$ cat src/rtl/cpu_io_pkg.sv
// Shared constants, pointer-width helper and read-response type for the CPU I/O controller.
package cpu_io_pkg;

  localparam int DEF_DATA_W = 16;
  localparam int DEF_IN_W   = 4;
  localparam int MAX_IN_CH  = 8;

  function automatic int ptr_w(input int depth);
    return $clog2(depth) + 1;
  endfunction

  // The data field only has to carry a zero-extended IN_W sample, so the
  // package default width is enough; the top widens or narrows it to DATA_W.
  typedef struct packed {
    logic                  valid;
    logic                  err;
    logic [DEF_DATA_W-1:0] data;
  } rd_resp_t;

endpackage

$ cat src/rtl/cpu_io_ctrl_fifo.sv
// io_fifo: single-clock FIFO with extra-MSB pointers; full/empty come from registered state only.
module io_fifo
  import cpu_io_pkg::*;
#(
  parameter int W     = 4,
  parameter int DEPTH = 8
) (
  input  logic         clk,
  input  logic         reset,
  input  logic         push,
  input  logic [W-1:0] din,
  input  logic         pop,
  output logic [W-1:0] dout,
  output logic         full,
  output logic         empty
);

  localparam int PW = ptr_w(DEPTH);
  localparam int AW = PW - 1;

  logic [W-1:0]  mem [DEPTH];
  logic [PW-1:0] wp, rp;
  logic          do_push, do_pop;

  assign empty   = (wp == rp);
  assign full    = (wp[AW] != rp[AW]) && (wp[AW-1:0] == rp[AW-1:0]);
  assign do_push = push && !full;
  assign do_pop  = pop && !empty;
  assign dout    = mem[rp[AW-1:0]];

  always_ff @(posedge clk or negedge reset) begin
    if (!reset) begin
      wp <= '0;
      rp <= '0;
    end else begin
      if (do_push) wp <= wp + PW'(1);
      if (do_pop)  rp <= rp + PW'(1);
    end
  end

  // Storage needs no reset: the pointers alone define which entries are live.
  always_ff @(posedge clk) begin
    if (do_push) mem[wp[AW-1:0]] <= din;
  end

endmodule

$ cat src/rtl/cpu_io_ctrl.sv
// CPU I/O controller: IN_CH buffered input channels popped on rd_en, one handshaked output register.
// Define IO_OVF_CNT_EN to build the per-channel saturating overflow counters.
module cpu_io_ctrl
  import cpu_io_pkg::*;
#(
  parameter int DATA_W     = DEF_DATA_W,
  parameter int IN_W       = DEF_IN_W,
  parameter int IN_CH      = 2,
  parameter int FIFO_DEPTH = 8,
  localparam int CH_W      = (IN_CH > 1) ? $clog2(IN_CH) : 1
) (
  input  logic                  clk,
  input  logic                  reset,
  input  logic [IN_CH-1:0]      in_valid,
  input  logic [IN_CH*IN_W-1:0] in_data,
  output logic [IN_CH-1:0]      in_ready,
  input  logic                  rd_en,
  input  logic [CH_W-1:0]       rd_ch,
  output logic                  rd_valid,
  output logic [DATA_W-1:0]     rd_data,
  output logic                  rd_err,
  input  logic                  wr_en,
  input  logic [DATA_W-1:0]     wr_data,
  output logic                  wr_ready,
  output logic                  out_valid,
  output logic [DATA_W-1:0]     out_data,
  input  logic                  out_ready,
  output logic [IN_CH*8-1:0]    ovf_cnt
);

  localparam int NSEL = 1 << CH_W;

  logic [IN_CH-1:0]            full, empty, pop;
  logic [IN_CH-1:0][IN_W-1:0]  dout;
  logic [NSEL-1:0]             sel_ok, empty_ext;
  logic [IN_W-1:0]             dout_ext [NSEL];
  logic                        hit;
  rd_resp_t                    resp_q;

  for (genvar c = 0; c < IN_CH; c++) begin : g_ch
    assign pop[c] = rd_en && (rd_ch == CH_W'(c));
    io_fifo #(.W(IN_W), .DEPTH(FIFO_DEPTH)) u_fifo (
      .clk   (clk),
      .reset (reset),
      .push  (in_valid[c]),
      .din   (in_data[c*IN_W +: IN_W]),
      .pop   (pop[c]),
      .dout  (dout[c]),
      .full  (full[c]),
      .empty (empty[c])
    );
  end

  assign in_ready = ~full;

  // Pad the select space to a power of two; unused codes read as an invalid, empty channel.
  for (genvar i = 0; i < NSEL; i++) begin : g_sel
    if (i < IN_CH) begin : g_real
      assign sel_ok[i]    = 1'b1;
      assign empty_ext[i] = empty[i];
      assign dout_ext[i]  = dout[i];
    end else begin : g_pad
      assign sel_ok[i]    = 1'b0;
      assign empty_ext[i] = 1'b1;
      assign dout_ext[i]  = '0;
    end
  end

  assign hit = rd_en && sel_ok[rd_ch] && !empty_ext[rd_ch];

  always_ff @(posedge clk or negedge reset) begin
    if (!reset) begin
      resp_q <= '0;
    end else begin
      resp_q.valid <= hit;
      resp_q.err   <= rd_en && !hit;
      if (hit) resp_q.data <= DEF_DATA_W'(dout_ext[rd_ch]);
    end
  end

  assign rd_valid = resp_q.valid;
  assign rd_err   = resp_q.err;
  assign rd_data  = DATA_W'(resp_q.data);

  assign wr_ready = !out_valid || out_ready;

  always_ff @(posedge clk or negedge reset) begin
    if (!reset) begin
      out_valid <= 1'b0;
      out_data  <= '0;
    end else if (wr_en && wr_ready) begin
      out_valid <= 1'b1;
      out_data  <= wr_data;
    end else if (out_ready) begin
      out_valid <= 1'b0;
    end
  end

`ifdef IO_OVF_CNT_EN
  for (genvar c = 0; c < IN_CH; c++) begin : g_ovf
    logic [7:0] cnt;
    always_ff @(posedge clk or negedge reset) begin
      if (!reset)                                cnt <= '0;
      else if (in_valid[c] && full[c] && cnt != 8'hFF) cnt <= cnt + 8'd1;
    end
    assign ovf_cnt[c*8 +: 8] = cnt;
  end
`else
  assign ovf_cnt = '0;
`endif

endmodule

$ cat config.mk
export PLATFORM = ihp-sg13g2
export DESIGN_NAME = cpu_io_ctrl
export DESIGN_NICKNAME = d
export VERILOG_FILES = /design/src/rtl/cpu_io_pkg.sv /design/src/rtl/cpu_io_ctrl_fifo.sv /design/src/rtl/cpu_io_ctrl.sv
export SDC_FILE = /design/constraint.sdc
export NUM_CORES = 1
export LEC_CHECK = 0
export BUFFER_PORTS_ARGS = -buffer_cell sg13g2_buf_2
export CORE_ASPECT_RATIO = 1.1
export CORE_MARGIN = 20
export CORE_UTILIZATION = 40
export CTS_CLUSTER_DIAMETER = 40
export CTS_CLUSTER_SIZE = 6
export DETAILED_ROUTE_END_ITERATION = 6
export GPL_TIMING_DRIVEN = 0
export SYNTH_ARGS = -nofsm -noshare
export SYNTH_HDL_FRONTEND = slang
export SYNTH_SLANG_ARGS = --single-unit
export TNS_END_PERCENT = 50
$ cat constraint.sdc
create_clock -name clk -period 2.6 [get_ports clk]
set_input_delay 0.13 -clock clk [delete_from_list [all_inputs] [get_ports clk]]
set_output_delay 0.13 -clock clk [all_outputs]
set_load 0.1 [all_outputs]
$ cat ihp-sg13g2_excerpts/config.mk
# Excerpt of ihp-sg13g2/config.mk
# The design's config.mk overrides what is set with ?=.
export DONT_USE_CELLS += \
sg13g2_lgcp_1 \
sg13g2_sighold \
sg13g2_slgcp_1 \
sg13g2_dfrbp_2
export MIN_ROUTING_LAYER    ?= Metal2
export MAX_ROUTING_LAYER    ?= Metal5
$ cat ihp-sg13g2_excerpts/tech.lef
# Excerpt of ihp-sg13g2/lef/sg13g2_tech.lef
LAYER Metal2
  TYPE ROUTING ;
  DIRECTION VERTICAL ;
  PITCH 0.48 ;
  WIDTH 0.20 ;
END Metal2
LAYER Metal3
  TYPE ROUTING ;
  DIRECTION HORIZONTAL ;
  PITCH 0.42 ;
  WIDTH 0.20 ;
END Metal3
LAYER Metal4
  TYPE ROUTING ;
  DIRECTION VERTICAL ;
  PITCH 0.48 ;
  WIDTH 0.20 ;
END Metal4
LAYER Metal5
  TYPE ROUTING ;
  DIRECTION HORIZONTAL ;
  PITCH 0.42 ;
  WIDTH 0.20 ;
END Metal5
# Excerpt of ihp-sg13g2/lef/sg13g2_stdcell.lef
SITE CoreSite
  CLASS CORE ;
  SIZE 0.48 BY 3.78 ;
END CoreSite
$ cat ihp-sg13g2_excerpts/setRC.tcl
# Excerpt of ihp-sg13g2/setRC.tcl
# kohm/um and pF/um, for estimates until the routed wires are extracted.
set_layer_rc -layer Metal2 -resistance 2.53519E-03 -capacitance 1.69121E-04
set_layer_rc -layer Metal3 -resistance 1.54329E-03 -capacitance 1.82832E-04
set_layer_rc -layer Metal4 -resistance 6.31424E-04 -capacitance 1.66454E-04
set_layer_rc -layer Metal5 -resistance 6.84051E-04 -capacitance 8.57431E-05
set_wire_rc -signal -resistance 2.07259E-03 -capacitance 1.73072E-04
set_wire_rc -clock -resistance 2.48603E-03 -capacitance 1.44812E-04
$ cat ihp-sg13g2_excerpts/cells.lib
/* Excerpt of the cell library that the flow read, with its values unchanged. Cells: for some kinds
   of gate, the type with the most total area after synthesis of run 1. It also covers part of the
   worst setup path after layout of run 1. Some of that path's arcs have their delay table, with
   only the index points near the path's slews and loads. Everything else is left out. */
/* ihp-sg13g2/lib/sg13g2_stdcell_typ_1p20V_25C.lib */
library (sg13g2_stdcell_typ_1p20V_25C) {
  delay_model : table_lookup;
  capacitive_load_unit (1,pf);
  leakage_power_unit : "1pW";
  time_unit : "1ns";
  voltage_unit : "1V";
  nom_temperature : 25;
  nom_voltage : 1.2;
  operating_conditions (sg13g2_stdcell_typ_1p20V_25C) {
    process : 1;
    temperature : 25;
    voltage : 1.2;
  }
  lu_table_template (TIMING_DELAY_7x7ds1) {
    variable_1 : input_net_transition;
    variable_2 : total_output_net_capacitance;
  }
  cell (sg13g2_buf_1) {
    area : 7.2576;
    cell_leakage_power : 110.317;
    pin (X) {
      direction : "output";
      function : "A";
      timing () {
        related_pin : "A";
        timing_sense : positive_unate;
        timing_type : combinational;
        cell_fall (TIMING_DELAY_7x7ds1) {
          index_1 ("0.0186, 0.0966");
          index_2 ("0.001, 0.0234, 0.039, 0.0648");
          values ( \
            "0.0526983, 0.107891, 0.142774, 0.200168", \
            "0.0854813, 0.142136, 0.177085, 0.234525" \
          );
        }
      }
    }
    pin (A) {
      direction : "input";
      capacitance : 0.00226339;
    }
  }
  cell (sg13g2_buf_4) {
    area : 14.5152;
    pin (X) {
      direction : "output";
      function : "A";
      timing () {
        related_pin : "A";
        timing_sense : positive_unate;
        timing_type : combinational;
        cell_fall (TIMING_DELAY_7x7ds1) {
          index_1 ("0.174, 0.3294");
          index_2 ("0.001, 0.0936");
          values ( \
            "0.124525, 0.191821", \
            "0.159644, 0.231784" \
          );
        }
      }
    }
    pin (A) {
      direction : "input";
      capacitance : 0.00370215;
    }
  }
  cell (sg13g2_buf_8) {
    area : 23.5872;
    pin (X) {
      direction : "output";
      function : "A";
      timing () {
        related_pin : "A";
        timing_sense : positive_unate;
        timing_type : combinational;
        cell_rise (TIMING_DELAY_7x7ds1) {
          index_1 ("0.0186, 0.0966, 0.174");
          index_2 ("0.001, 0.1872");
          values ( \
            "0.0558704, 0.128711", \
            "0.0936785, 0.167695", \
            "0.118276, 0.194256" \
          );
        }
      }
    }
    pin (A) {
      direction : "input";
      capacitance : 0.00856578;
    }
  }
  cell (sg13g2_dfrbpq_1) {
    area : 48.9888;
    cell_leakage_power : 510.516;
    pin (Q) {
      direction : "output";
      function : "IQ";
      timing () {
        related_pin : "CLK";
        timing_sense : non_unate;
        timing_type : rising_edge;
        cell_rise (TIMING_DELAY_7x7ds1) {
          index_1 ("0.0186, 0.0966");
          index_2 ("0.001, 0.0234");
          values ( \
            "0.156312, 0.221556", \
            "0.193883, 0.259702" \
          );
        }
      }
    }
    pin (CLK) {
      direction : "input";
      capacitance : 0.00276968;
    }
    pin (D) {
      direction : "input";
      capacitance : 0.00141962;
    }
    pin (RESET_B) {
      direction : "input";
      capacitance : 0.00508666;
    }
    ff (IQ,IQN) {
      clear : "RESET_B'";
      clocked_on : "CLK";
      next_state : "D";
    }
  }
  cell (sg13g2_mux2_1) {
    area : 18.144;
    cell_leakage_power : 246.339;
    pin (X) {
      direction : "output";
      function : "(!S*A0)+(S*A1)";
    }
    pin (A0) {
      direction : "input";
      capacitance : 0.00278055;
    }
    pin (A1) {
      direction : "input";
      capacitance : 0.00288461;
    }
    pin (S) {
      direction : "input";
      capacitance : 0.00505031;
    }
  }
  cell (sg13g2_nand4_1) {
    area : 10.8864;
    pin (Y) {
      direction : "output";
      function : "!(A*B*C*D)";
      timing () {
        related_pin : "B";
        timing_sense : negative_unate;
        timing_type : combinational;
        cell_fall (TIMING_DELAY_7x7ds1) {
          index_1 ("0.0966, 0.174");
          index_2 ("0.001, 0.0234");
          values ( \
            "0.0971045, 0.281225", \
            "0.115536, 0.311595" \
          );
        }
      }
    }
    pin (A) {
      direction : "input";
      capacitance : 0.00287103;
    }
    pin (B) {
      direction : "input";
      capacitance : 0.00301034;
    }
    pin (C) {
      direction : "input";
      capacitance : 0.00302907;
    }
    pin (D) {
      direction : "input";
      capacitance : 0.00299934;
    }
  }
  cell (sg13g2_xnor2_1) {
    area : 14.5152;
    cell_leakage_power : 194.767;
    pin (Y) {
      direction : "output";
      function : "!(A^B)";
      timing () {
        related_pin : "A";
        timing_sense : non_unate;
        timing_type : combinational;
        cell_rise (TIMING_DELAY_7x7ds1) {
          index_1 ("0.0186, 0.0966, 0.174, 0.3294");
          index_2 ("0.001, 0.0234, 0.039");
          values ( \
            "0.0543961, 0.186415, 0.276347", \
            "0.0819378, 0.218583, 0.308879", \
            "0.0990472, 0.246367, 0.337443", \
            "0.12188, 0.295512, 0.392438" \
          );
        }
      }
    }
    pin (A) {
      direction : "input";
      capacitance : 0.00562179;
    }
    pin (B) {
      direction : "input";
      capacitance : 0.00508831;
    }
  }
}
# Word level (Yosys, flattened, before mapping)
# Memory sizes are Yosys's and may differ from the RTL's.
# Cells that the tools add are included.
classes:
  addsub: 4
  order_cmp: 2
  n_eq_ne: 6
  muxes: 12
  bitwise_logic: 3
  reduce_logical: 21
ops:
  columns: ["operator", "n"]
  rows:
  - ["adder 4 x 1 -> 4 bit (second input constant)", 4]
  - ["logical AND 1 bit", 12]
  - ["two-way mux 4 bit", 3]
  - ["two-way mux 1 bit", 9]
  - ["equality test 4 bit", 2]
  - ["logical NOT 1 bit", 7]
  - ["equality test 3 bit", 2]
  - ["greater-or-equal comparator 2 bit (second input constant)", 1]
  - ["< comparator 1 x 2 -> 1 bit (second input constant)", 1]
  - ["!= test 1 bit", 2]
  - ["inverter 1 -> 2 bit", 1]
  - ["inverter 2 bit", 1]
  - ["nonzero test 2 bit", 1]
  - ["logical OR 1 bit", 1]
  - ["inverter 1 bit", 1]
totals:
  reg_bits: 39
  mem_bits_rw: 64
  wordCells: 59
  n_memories: 2
mem_list:
  columns: ["memory", "depth", "word_bits", "rd", "rd_ports_with_merged_regs", "wr", "line_no", "rtl"]
  rows:
  - ["g_ch[0].u_fifo.mem", 8, 4, 1, 0, 1, "cpu_io_ctrl_fifo.sv:21", "logic [W-1:0] mem [DEPTH];"]
  - ["g_ch[1].u_fifo.mem", 8, 4, 1, 0, 1, "cpu_io_ctrl_fifo.sv:21", null]

# Depth between registers and ports, before layout
# Gate-level depths: netlist of run 1.
logic_depth:
  ltp_word: 7
  ltp_mapped: 7

# Hierarchy
# From an unflattened synthesis of run 1, not the netlist that was laid out.
unflattened:
  hier_cells: 377
  hier_area_um2: 9186.3
modules_own_cells:
  columns: ["module", "n_inst", "cells_per_inst", "area_per_inst_um2", "seq_area_each_um2"]
  rows:
  - ["io_fifo", 2, 143, 3621.5, 1959.6]
  - ["cpu_io_ctrl", 1, 91, 1943.2, 1126.7]

# Least setup slack after synthesis of run 1
# OpenSTA, ideal clock, no wires.
synth_timing:
  path_kind: "register -> register"
  startpoint: "register out_valid"
  endpoint: "register out_data[0]"
  t_arrival_ns: 1.822
  path_slack_ns: 0.652
  path_stages_with_launch: 6
  n_path_buf: 2
  path_cell_list: "dfrbpq_1 nand2b_1 nand2_1 buf_1 buf_1 mux2_1"
synth_between:
  elab_chain_cells: 3
synth_rtl:
  columns: ["item", "line_no", "rtl"]
  rows:
  - ["start: declaration", "cpu_io_ctrl.sv:25", "output logic out_valid,"]
  - ["start signal: assignment", "cpu_io_ctrl.sv:89", "out_valid <= 1'b0;"]
  - ["start signal: assignment", "cpu_io_ctrl.sv:92", "out_valid <= 1'b1;"]
  - ["start signal: assignment", "cpu_io_ctrl.sv:95", "out_valid <= 1'b0;"]
  - ["logical NOT 1 bit", "cpu_io_ctrl.sv:85", "assign wr_ready = !out_valid || out_ready;"]
  - ["logical OR 1 bit", "cpu_io_ctrl.sv:85", null]
  - ["via wr_ready", "cpu_io_ctrl.sv:24", "output logic wr_ready,"]
  - ["logical AND 1 bit", "cpu_io_ctrl.sv:91", "end else if (wr_en && wr_ready) begin"]
  - ["end signal: assignment", "cpu_io_ctrl.sv:93", "out_data <= wr_data;"]
  - ["end: declaration", "cpu_io_ctrl.sv:26", "output logic [DATA_W-1:0] out_data,"]
# The timed path passes the listed nets, and every way through them passes these cells.
# A chain may end at the register's enable or synchronous reset.

# Worst setup path after layout of run 1
layout_timing:
  startpoint: "register g_ch[1].u_fifo.wp[0]"
  endpoint: "output in_ready[1]"
layout_between:
  elab_chain_cells: 3
layout_rtl:
  columns: ["item", "line_no", "rtl"]
  rows:
  - ["start: declaration", "cpu_io_ctrl_fifo.sv:22", "logic [PW-1:0] wp, rp;"]
  - ["start signal: assignment", "cpu_io_ctrl_fifo.sv:36", "if (do_push) wp <= wp + PW'(1);"]
  - ["equality test 3 bit", "cpu_io_ctrl_fifo.sv:26", "assign full = (wp[AW] != rp[AW]) && (wp[AW-1:0] == rp[AW-1:0]);"]
  - ["logical AND 1 bit", "cpu_io_ctrl_fifo.sv:26", null]
  - ["inverter 2 bit", "cpu_io_ctrl.sv:54", "assign in_ready = ~full;"]
  - ["end: declaration", "cpu_io_ctrl.sv:16", "output logic [IN_CH-1:0] in_ready,"]
# Every way passes these cells.

# The excerpt's cells in the synthesized netlist of run 1
synth_cells_by_type:
  columns: ["cell_type", "n", "total_area_um2"]
  rows:
  - ["dfrbpq_1", 103, 5045.8]
  - ["mux2_1", 85, 1542.2]
  - ["buf_1", 50, 362.9]
  - ["xnor2_1", 21, 304.8]
  - ["nand4_1", 17, 185.1]
  - ["buf_4", 7, 101.6]
  - ["buf_8", 4, 94.3]
  - ["types not in the excerpt (20)", 93, 1364.4]
  - ["total", 380, 9001.2]

# Worst setup path after layout of run 1, arc by arc
# With extracted wires. A load is pins plus wire; the timer also models wire resistance, so a delay can differ from the table's value at that load.
layout_launch:
  path_kind: "register -> output"
  launch_clock_arrival_ns: 0.2925
layout_arcs:
  columns: ["cell_type", "arc", "edge_in_out", "wire_delay_in_ns", "input_transition_ns", "output_load_pF", "arc_delay_ns", "out_arrival_ns"]
  rows:
  - ["dfrbpq_1", "CLK -> Q", "rise -> rise", 0.0000, 0.0290, 0.0090, 0.1846, 0.4771]
  - ["buf_8", "A -> X", "rise -> rise", 0.0000, 0.0462, 0.0094, 0.0725, 0.5496]
  - ["buf_1", "A -> X", "rise -> rise", 0.0001, 0.0196, 0.0384, 0.1574, 0.7071]
  - ["xnor2_1", "A -> Y", "rise -> rise", 0.0004, 0.1616, 0.0132, 0.1757, 0.8832]
  - ["nand4_1", "B -> Y", "rise -> fall", 0.0001, 0.1433, 0.0146, 0.2238, 1.1071]
  - ["buf_4", "A -> X", "fall -> fall", 0.0001, 0.1954, 0.0131, 0.1382, 1.2455]
  - ["buf_1", "A -> X", "fall -> fall", 0.0001, 0.0321, 0.0355, 0.1406, 1.3861]
  - ["buf_2", "A -> X", "fall -> fall", 0.0005, 0.1151, 0.1034, 0.2286, 1.6152]
layout_path_end:
  t_arrival_ns: 1.6169
  required_ns: 2.4700
  path_slack_ns: 0.8531

==> run_results.csv, run 1 <==
group,metric,value,unit
detailed_routing,final_wirelength,14.6,mm
clock_network,clock-root-buffer,"buf_8",
placement,place.gp.congestion,0.539,
global_route,grt_pass1_vias,3449,
worst_hold_path,timing.hold.worst.class,"in -> reg",
sta,slew-limit-headroom,0.852,
sta,rsz0062_at_grt,"no",
synthesis,synth_seq_area_share,0.561,
clock_network,post_cts_resize_count,0,
pwr,power.density_cell_area,622,nW/um^2
sta,final.period_utilization,0.672,
synthesis,synth_seq_cells,103,
synthesis,synth_top_flop_cell,"dfrbpq_1",
synthesis,cell_types_occupying_the_most_area_after_synthesis,"dfrbpq_1 56%, mux2_1 17%, mux4_1 6.8%",
clock_network,cts-htree-levels,4,
job,maxCapViolations,0,
clock_network,clkLatencyLatePin,0.30,ns
setup_path,element_type_at_the_critical_path_start,"flip-flop",
clock_network,clock_tree_from_tritoncts,"built",
floorplan,floorplan.die.height,197,um
sta,worst-slew-pin-transition,0.371,ns
global_route,first_pass_grt_wire_length,22.8,mm
floorplan,num_tap_cells,0,
floorplan,total_core_area,21600,sq um
global_route,grt_use_metal3,0.0970,
detailed_routing,drt_first_pass_iters,4,
synthesis,top_cells_by_instance_count_after_synthesis,"103 x dfrbpq_1, 85 x mux2_1, 50 x buf_1",
setup_path,reg_to_reg_setup_timing_slack,1.00,ns
synthesis,synthMostInstantiatedCell,"dfrbpq_1",
setup_path,timing.critical_path.to_type,"output pin",
sta,finalSetupViolations,0,
global_route,grt_max_degree,17,
synthesis,ys_types,27,
floorplan,initial_utilization,0.418,
global_route,gr-usage-metal4,0,
global_route,grt-busiest-layer,"Metal2",
detailed_routing,ant_nets,0,
synthesis,postSynthAreaPerCell,23.7,sq um
sta,final.hold.worst_slack,0.0233,ns
placement,port_buffers,48,
clock_network,clockBufferDepth,2,
layout,final_layout_size_suffix_gt1_frac,0.158,
setup_path,setup.worst_path.class,"reg -> out",
placement,dpl.hpwl,11.4,mm
setup_path,required_time_of_the_critical_path,2.47,ns
floorplan,die_x,183,um
layout,finish.utilization,0.512,
status,outcome,"finished with violations",
layout,fin_nets,587,
pwr,ir_drop,6850,uV
global_route,grt_util_all_layers,0.0561,
setup_path,crit_arrival,1.62,ns
floorplan,ios,86,
global_route,gr-total-overflow,0,
status,violations_in_the_final_reports,"fanout limit",
global_route,globalRoutemetal2Util,0.131,
floorplan,placement_rows,40,
sta,maxClockFrequency,572,MHz
layout,antenna_cells,0,
global_route,grt_antenna_before_repair,0,
pwr,total_leakage_power,736,nW
sta,worst_clock_skew_on_the_final_layout,0.00946,ns
clock_network,postCtsSetupBuffers,0,
clock_network,cts-hold-fix-buffers,2,
detailed_routing,vias_per_cell,5.43,
sta,final_hold_viol_count,0,
clock_network,cts.clk_slew.worst_paths,0.03,ns
layout,area_growth,22.7,%
synthesis,synthesis.instances,380,
synthesis,synth_area_leader_cell,"dfrbpq_1",
sta,period_needed,1.75,ns
clock_network,cts_sinks,103,
sta,fanout_violations,1,
detailed_routing,post-route-drc-count,0,
synthesis,ys_warn_count,1,
sta,totalNegativeSetupSlack,0,ns
detailed_routing,avgRoutedWirePerCell,26.0,um
sta,slew_viol_final,0,
floorplan,design.die.area,36100,sq um
setup_path,critical_path.max_fanout,8,
detailed_routing,drt_iter0_drc,117,
synthesis,synth.cell_area,9000,sq um
detailed_routing,vias,3054,
clock_network,tritoncts.num_buffers,17,
synthesis,post-synth-top-area-fraction,0.561,
==> layout make-up <==
type	instances	area [sq um]
Fill cell	1159	10500
Sequential cell	103	5050
Multi-Input combinational cell	195	3240
Clock buffer	17	749
Tie cell	92	668
Buffer	73	668
Timing Repair Buffer	66	593
Clock inverter	9	49.0
Inverter	7	38.1
==> through the flow <==
| step | setup WS (ns) | power, W | std cells | cell area, sq um |
|---|---|---|---|---|
| floorplan | 0.652 | 0.00507 | 470 | 9650 |
| finish | 0.853 | 0.00687 | 562 | 11000 |
| global placement | 1.36 | 0.00543 | 518 | 10100 |
| global route | 0.762 | 0.00717 | 562 | 11000 |
| CTS | 0.844 | 0.00693 | 561 | 11000 |
| detailed placement | 1.02 | 0.00551 | 533 | 10200 |
==> cells in the final DEF (no fill, tap or decap), drive strengths merged, types with 4 or more instances in the layout <==
master and instances:
nand2 6, nor3 4, mux4 16, and3 5, nand3 6, buf 153
and2 5, mux2 85, xor2 5, tiehi 64, nor2b 9, a221oi 4
dfrbpq 103, and4 4, tielo 28, xnor2 21, nand4 17, inv 16
==> power by group <==
group	switching [W]	internal [W]	total [W]
sequential	0.000234	0.00309	0.00332
clock	0.000457	0.000931	0.00139
combinational	0.00106	0.00109	0.00216
total	0.00175	0.00511	0.00687
==> worst max-delay path, cell delays in order (launching register included) <==
cell and delay [ns]:
dfrbpq_1 0.18, buf_8 0.07, buf_1 0.16, xnor2_1 0.18
nand4_1 0.22, buf_4 0.14, buf_1 0.14, buf_2 0.23
==> state kept, by name, summed over array words and instances (netlist names) <==
register	cells
g_ch.u_fifo.mem	64
g_ch.u_fifo.rp	8
g_ch.u_fifo.wp	8
out_data	16
out_valid	1
rd_data	4
rd_err	1
rd_valid	1
==> metal layers <==
metal | vias to the layer above | wire length [um]
Metal5 | - | 0
Metal4 | 0 | 65
Metal3 | 24 | 7070
Metal2 | 1362 | 7500
Metal1 | 1668 | -
==> cells by family (layout without fill, tap and decap cells) <==
kind of cell    count (synthesis)  count (layout)  share of synthesized area
flops                         103             103                      0.561
compound gates                  8               8                     0.0107
buf+inv                        80             172                     0.0784
mux                           101             101                      0.239
simple gates                   60              60                     0.0677
xor+xnor                       26              26                     0.0419
other cells                     2              92                    0.00161
==> final timing paths <==
| kind | start | endpoint | cells after the start |
|---|---|---|---|
| hold / removal | in_valid[0] | g_ch[0].u_fifo.wp[0]$_DFFE_PN0P_ | 3 |
| min in group asynchronous | reset | out_data[7]$_DFFE_PN0P_ | 2 |
| max in group asynchronous | reset | out_data[12]$_DFFE_PN0P_ | 3 |
| setup reg to reg | g_ch[1].u_fifo.wp[0]$_DFFE_PN0P_ | g_ch[1].u_fifo.mem[3][3]$_DFFE_PP_ | 9 |
| setup / recovery | g_ch[1].u_fifo.wp[0]$_DFFE_PN0P_ | in_ready[1] | 7 |
| hold reg to reg | rd_data[2]$_DFFE_PN0P_ | rd_data[2]$_DFFE_PN0P_ | 2 |
Power figures use the tool's default switching activity.
==> run 2, diff against run 1 <==
Clock period 2.6 ns to 1.56 ns, I/O delays scaled along.
==> run_results.csv, run 2 (synthesis results as in run 1) <==
group,metric,value,unit
status,outcome,"finished with violations",
status,violations_in_the_final_reports,"fanout limit",
pwr,power.density_cell_area,1020,nW/um^2
detailed_routing,dr_wl_metal3,7.08,mm
job,maxCapViolations,0,
floorplan,die_x,183,um
worst_hold_path,hold-path-cell-count,3,
layout,area_growth,26.2,%
worst_hold_path,worst_hold_path.endpoint,"out_valid$_DFFE_PN0P_",
floorplan,design.die.area,36100,sq um
detailed_routing,drt_iter0_drc,114,
sta,maxClockFrequency,700,MHz
layout,final_common_cell,"dfrbpq_1",
pwr,cellInternalPower,0.00858,W
detailed_routing,vias_per_cell,5.48,
sta,final.period_utilization,0.915,
floorplan,floorplan.die.height,197,um
sta,rsz0062_at_grt,"no",
detailed_routing,drt_first_pass_iters,4,
layout,max_reg_flops,64,
floorplan,placement_rows,40,
global_route,grt_max_degree,17,
sta,fanout_violations,1,
detailed_routing,ant_nets,0,
global_route,gr-total-overflow,0,
global_route,grt_pass1_vias,3517,
pwr,power_frac_comb,0.319,
floorplan,num_tap_cells,0,
pwr,seqPwrFrac,0.480,
floorplan,total_core_area,21600,sq um
setup_path,reg_to_reg_setup_timing_slack,0.13,ns
layout,filler_cell_count,1131,
detailed_routing,final_wirelength,15.5,mm
sta,worst_clock_skew_on_the_final_layout,0.00746,ns
pwr,pwr-share-clk,0.201,
clock_network,clock-root-buffer,"buf_8",
setup_path,timing.critical_path.to_type,"flip-flop",
clock_network,tritoncts.num_buffers,17,
setup_path,critical_path.slowest_cell,"nand4_1",
placement,place.gp.congestion,0.554,
sta,slew_viol_final,0,
floorplan,initial_utilization,0.418,
setup_path,critical_path.max_fanout,8,
detailed_routing,dr_wl_metal4,242,um
setup_path,cp.depth,8,
layout,final_cell_mix,"102 x dfrbpq_1, 85 x mux2_1, 64 x tiehi, 62 x buf_1, 62 x buf_2",
clock_network,clockBufferDepth,2,
setup_path,crit_arrival,1.60,ns
setup_path,critical-path-top-delay-family,"buffers and inverters",
detailed_routing,vias,3179,
placement,dpl.hpwl,11.3,mm
sta,final_hold_viol_count,0,
detailed_routing,post-route-drc-count,0,
pwr,ir_drop,7630,uV
setup_path,element_type_at_the_critical_path_start,"flip-flop",
layout,final_layout_size_suffix_gt1_frac,0.164,
global_route,first_pass_grt_wire_length,24.2,mm
clock_network,clkLatencyLatePin,0.30,ns
setup_path,worstPathCellList,"buf_4 > xnor2_1 > nand4_1 > buf_4 > buf_1 > nand4_1 > buf_2 > mux2_1",
clock_network,clock_tree_from_tritoncts,"built",
floorplan,ios,86,
pwr,power_switching_share,0.258,
layout,layoutNonFillerInstCount,580,
placement,port_buffers,48,
layout,finish.utilization,0.527,
layout,antenna_cells,0,
setup_path,cpPeakStageDelay,0.23,ns
setup_path,rr_startpoint,"g_ch[0].u_fifo.wp[1]$_DFFE_PN0P_",
global_route,grt_antenna_before_repair,0,
pwr,finalPower,0.0116,W
detailed_routing,metal2Wirelength,8.14,mm
worst_hold_path,hp-start,"out_ready",
clock_network,cts-htree-levels,4,
sta,postLayoutSetupSlackWorst,0.132,ns
pwr,total_leakage_power,727,nW
setup_path,timing.reg2reg.worst_path_depth,8,
clock_network,cts_sinks,103,
worst_hold_path,timing.hold.worst.class,"in -> reg",
layout,fin_nets,605,
clock_network,cts.clk_slew.worst_paths,0.03,ns
pwr,p_switching,0.00298,W
sta,finalSetupViolations,0,
setup_path,cp_num_buf_inv,4,
global_route,grt_util_all_layers,0.0598,
sta,slew-limit-headroom,0.850,
setup_path,setup.worst_path.class,"reg -> reg",
placement,numPlacedInstances,533,
setup_path,rr_endpoint,"g_ch[0].u_fifo.mem[3][3]$_DFFE_PP_",
placement,dp_worst_setup_slack,-0.0504,ns
setup_path,required_time_of_the_critical_path,1.73,ns
sta,period_needed,1.43,ns
detailed_routing,avgRoutedWirePerCell,26.7,um
sta,worst-slew-pin-transition,0.375,ns
-- run 2: changes by cell type in the layout (fill, tap and decap cells not counted) --
| cell | previous run | this run |
|---|---|---|
| buf_1 | 65 | 62 |
| buf_2 | 60 | 62 |
| buf_4 | 7 | 9 |
| buf_8 | 5 | 6 |
| dfrbpq_1 | 103 | 102 |
| dfrbpq_2 | 0 | 1 |
| dlygate4sd3_1 | 3 | 19 |
-- run 2: power by group through the flow --
stage	sequential (W)	combinational (W)	clock, W
after floorplan	0.00587	0.00257	0
after global placement	0.00556	0.00350	0
after detailed placement	0.00559	0.00359	0
after CTS	0.00556	0.00370	0.00237
after global routing	0.00564	0.00395	0.00247
final	0.00555	0.00369	0.00233
-- run 2: metrics by stage --
step	hold slack, ns	area, sq um	setup TNS (ns)
after floorplan	0.165	9670	0
after global placement	0.250	10100	0
after detailed placement	0.253	10200	-0.406
after CTS	0.00923	11400	0
after global routing	0.0150	11400	0
final	0.0183	11400	0
-- run 2: area by class of cell --
type | instances | area, sq um | share of cell area
multi-input combinational | 195 | 3240 | 0.285
tie | 92 | 668 | 0.0588
clock inverter | 9 | 49.0 | 0.00431
buffer | 73 | 682 | 0.0601
sequential | 103 | 5050 | 0.444
timing repair buffer | 84 | 889 | 0.0783
clock buffer | 17 | 749 | 0.0660
inverter | 7 | 38.1 | 0.00335
-- run 2: worst min-delay path, delay by kind of cell --
family	cells	cell delay [ns]
buffers and inverters	1	0.05
AND/OR/NAND/NOR	2	0.15
-- run 2: per-layer routing --
metal	vias up	global-route usage	part of all wire
Metal1	1707	-	-
Metal2	1437	0.148	0.53
Metal3	35	0.0966	0.46
Metal4	0	0	0.016
Metal5	-	0	0
-- run 2: how the worst max path moves through the flow --
stage,startpoint,end,slack (ns)
final,g_ch[0].u_fifo.wp[1]$_DFFE_PN0P_,g_ch[0].u_fifo.mem[3][3]$_DFFE_PP_,0.13
after global routing,g_ch[0].u_fifo.wp[1]$_DFFE_PN0P_,g_ch[0].u_fifo.mem[3][3]$_DFFE_PP_,0.002
after CTS,g_ch[1].u_fifo.wp[0]$_DFFE_PN0P_,in_ready[1],0.008
after detailed placement,g_ch[1].u_fifo.wp[0]$_DFFE_PN0P_,g_ch[1].u_fifo.mem[5][2]$_DFFE_PP_,-0.05
after global placement,g_ch[1].u_fifo.rp[0]$_DFFE_PN0P_,rd_data[3]$_DFFE_PN0P_,0.31
after floorplan,out_valid$_DFFE_PN0P_,out_data[0]$_DFFE_PN0P_,0.02
-- run 2: what timing repair did --
item	4_1_cts	5_1_grt
hold endpoints to repair	19	0
setup buffers	2	0
hold buffers	19	0
gates resized for setup	2	3
endpoints found under the setup margin	18	27
pin swaps	2	2
gates cloned	0	0
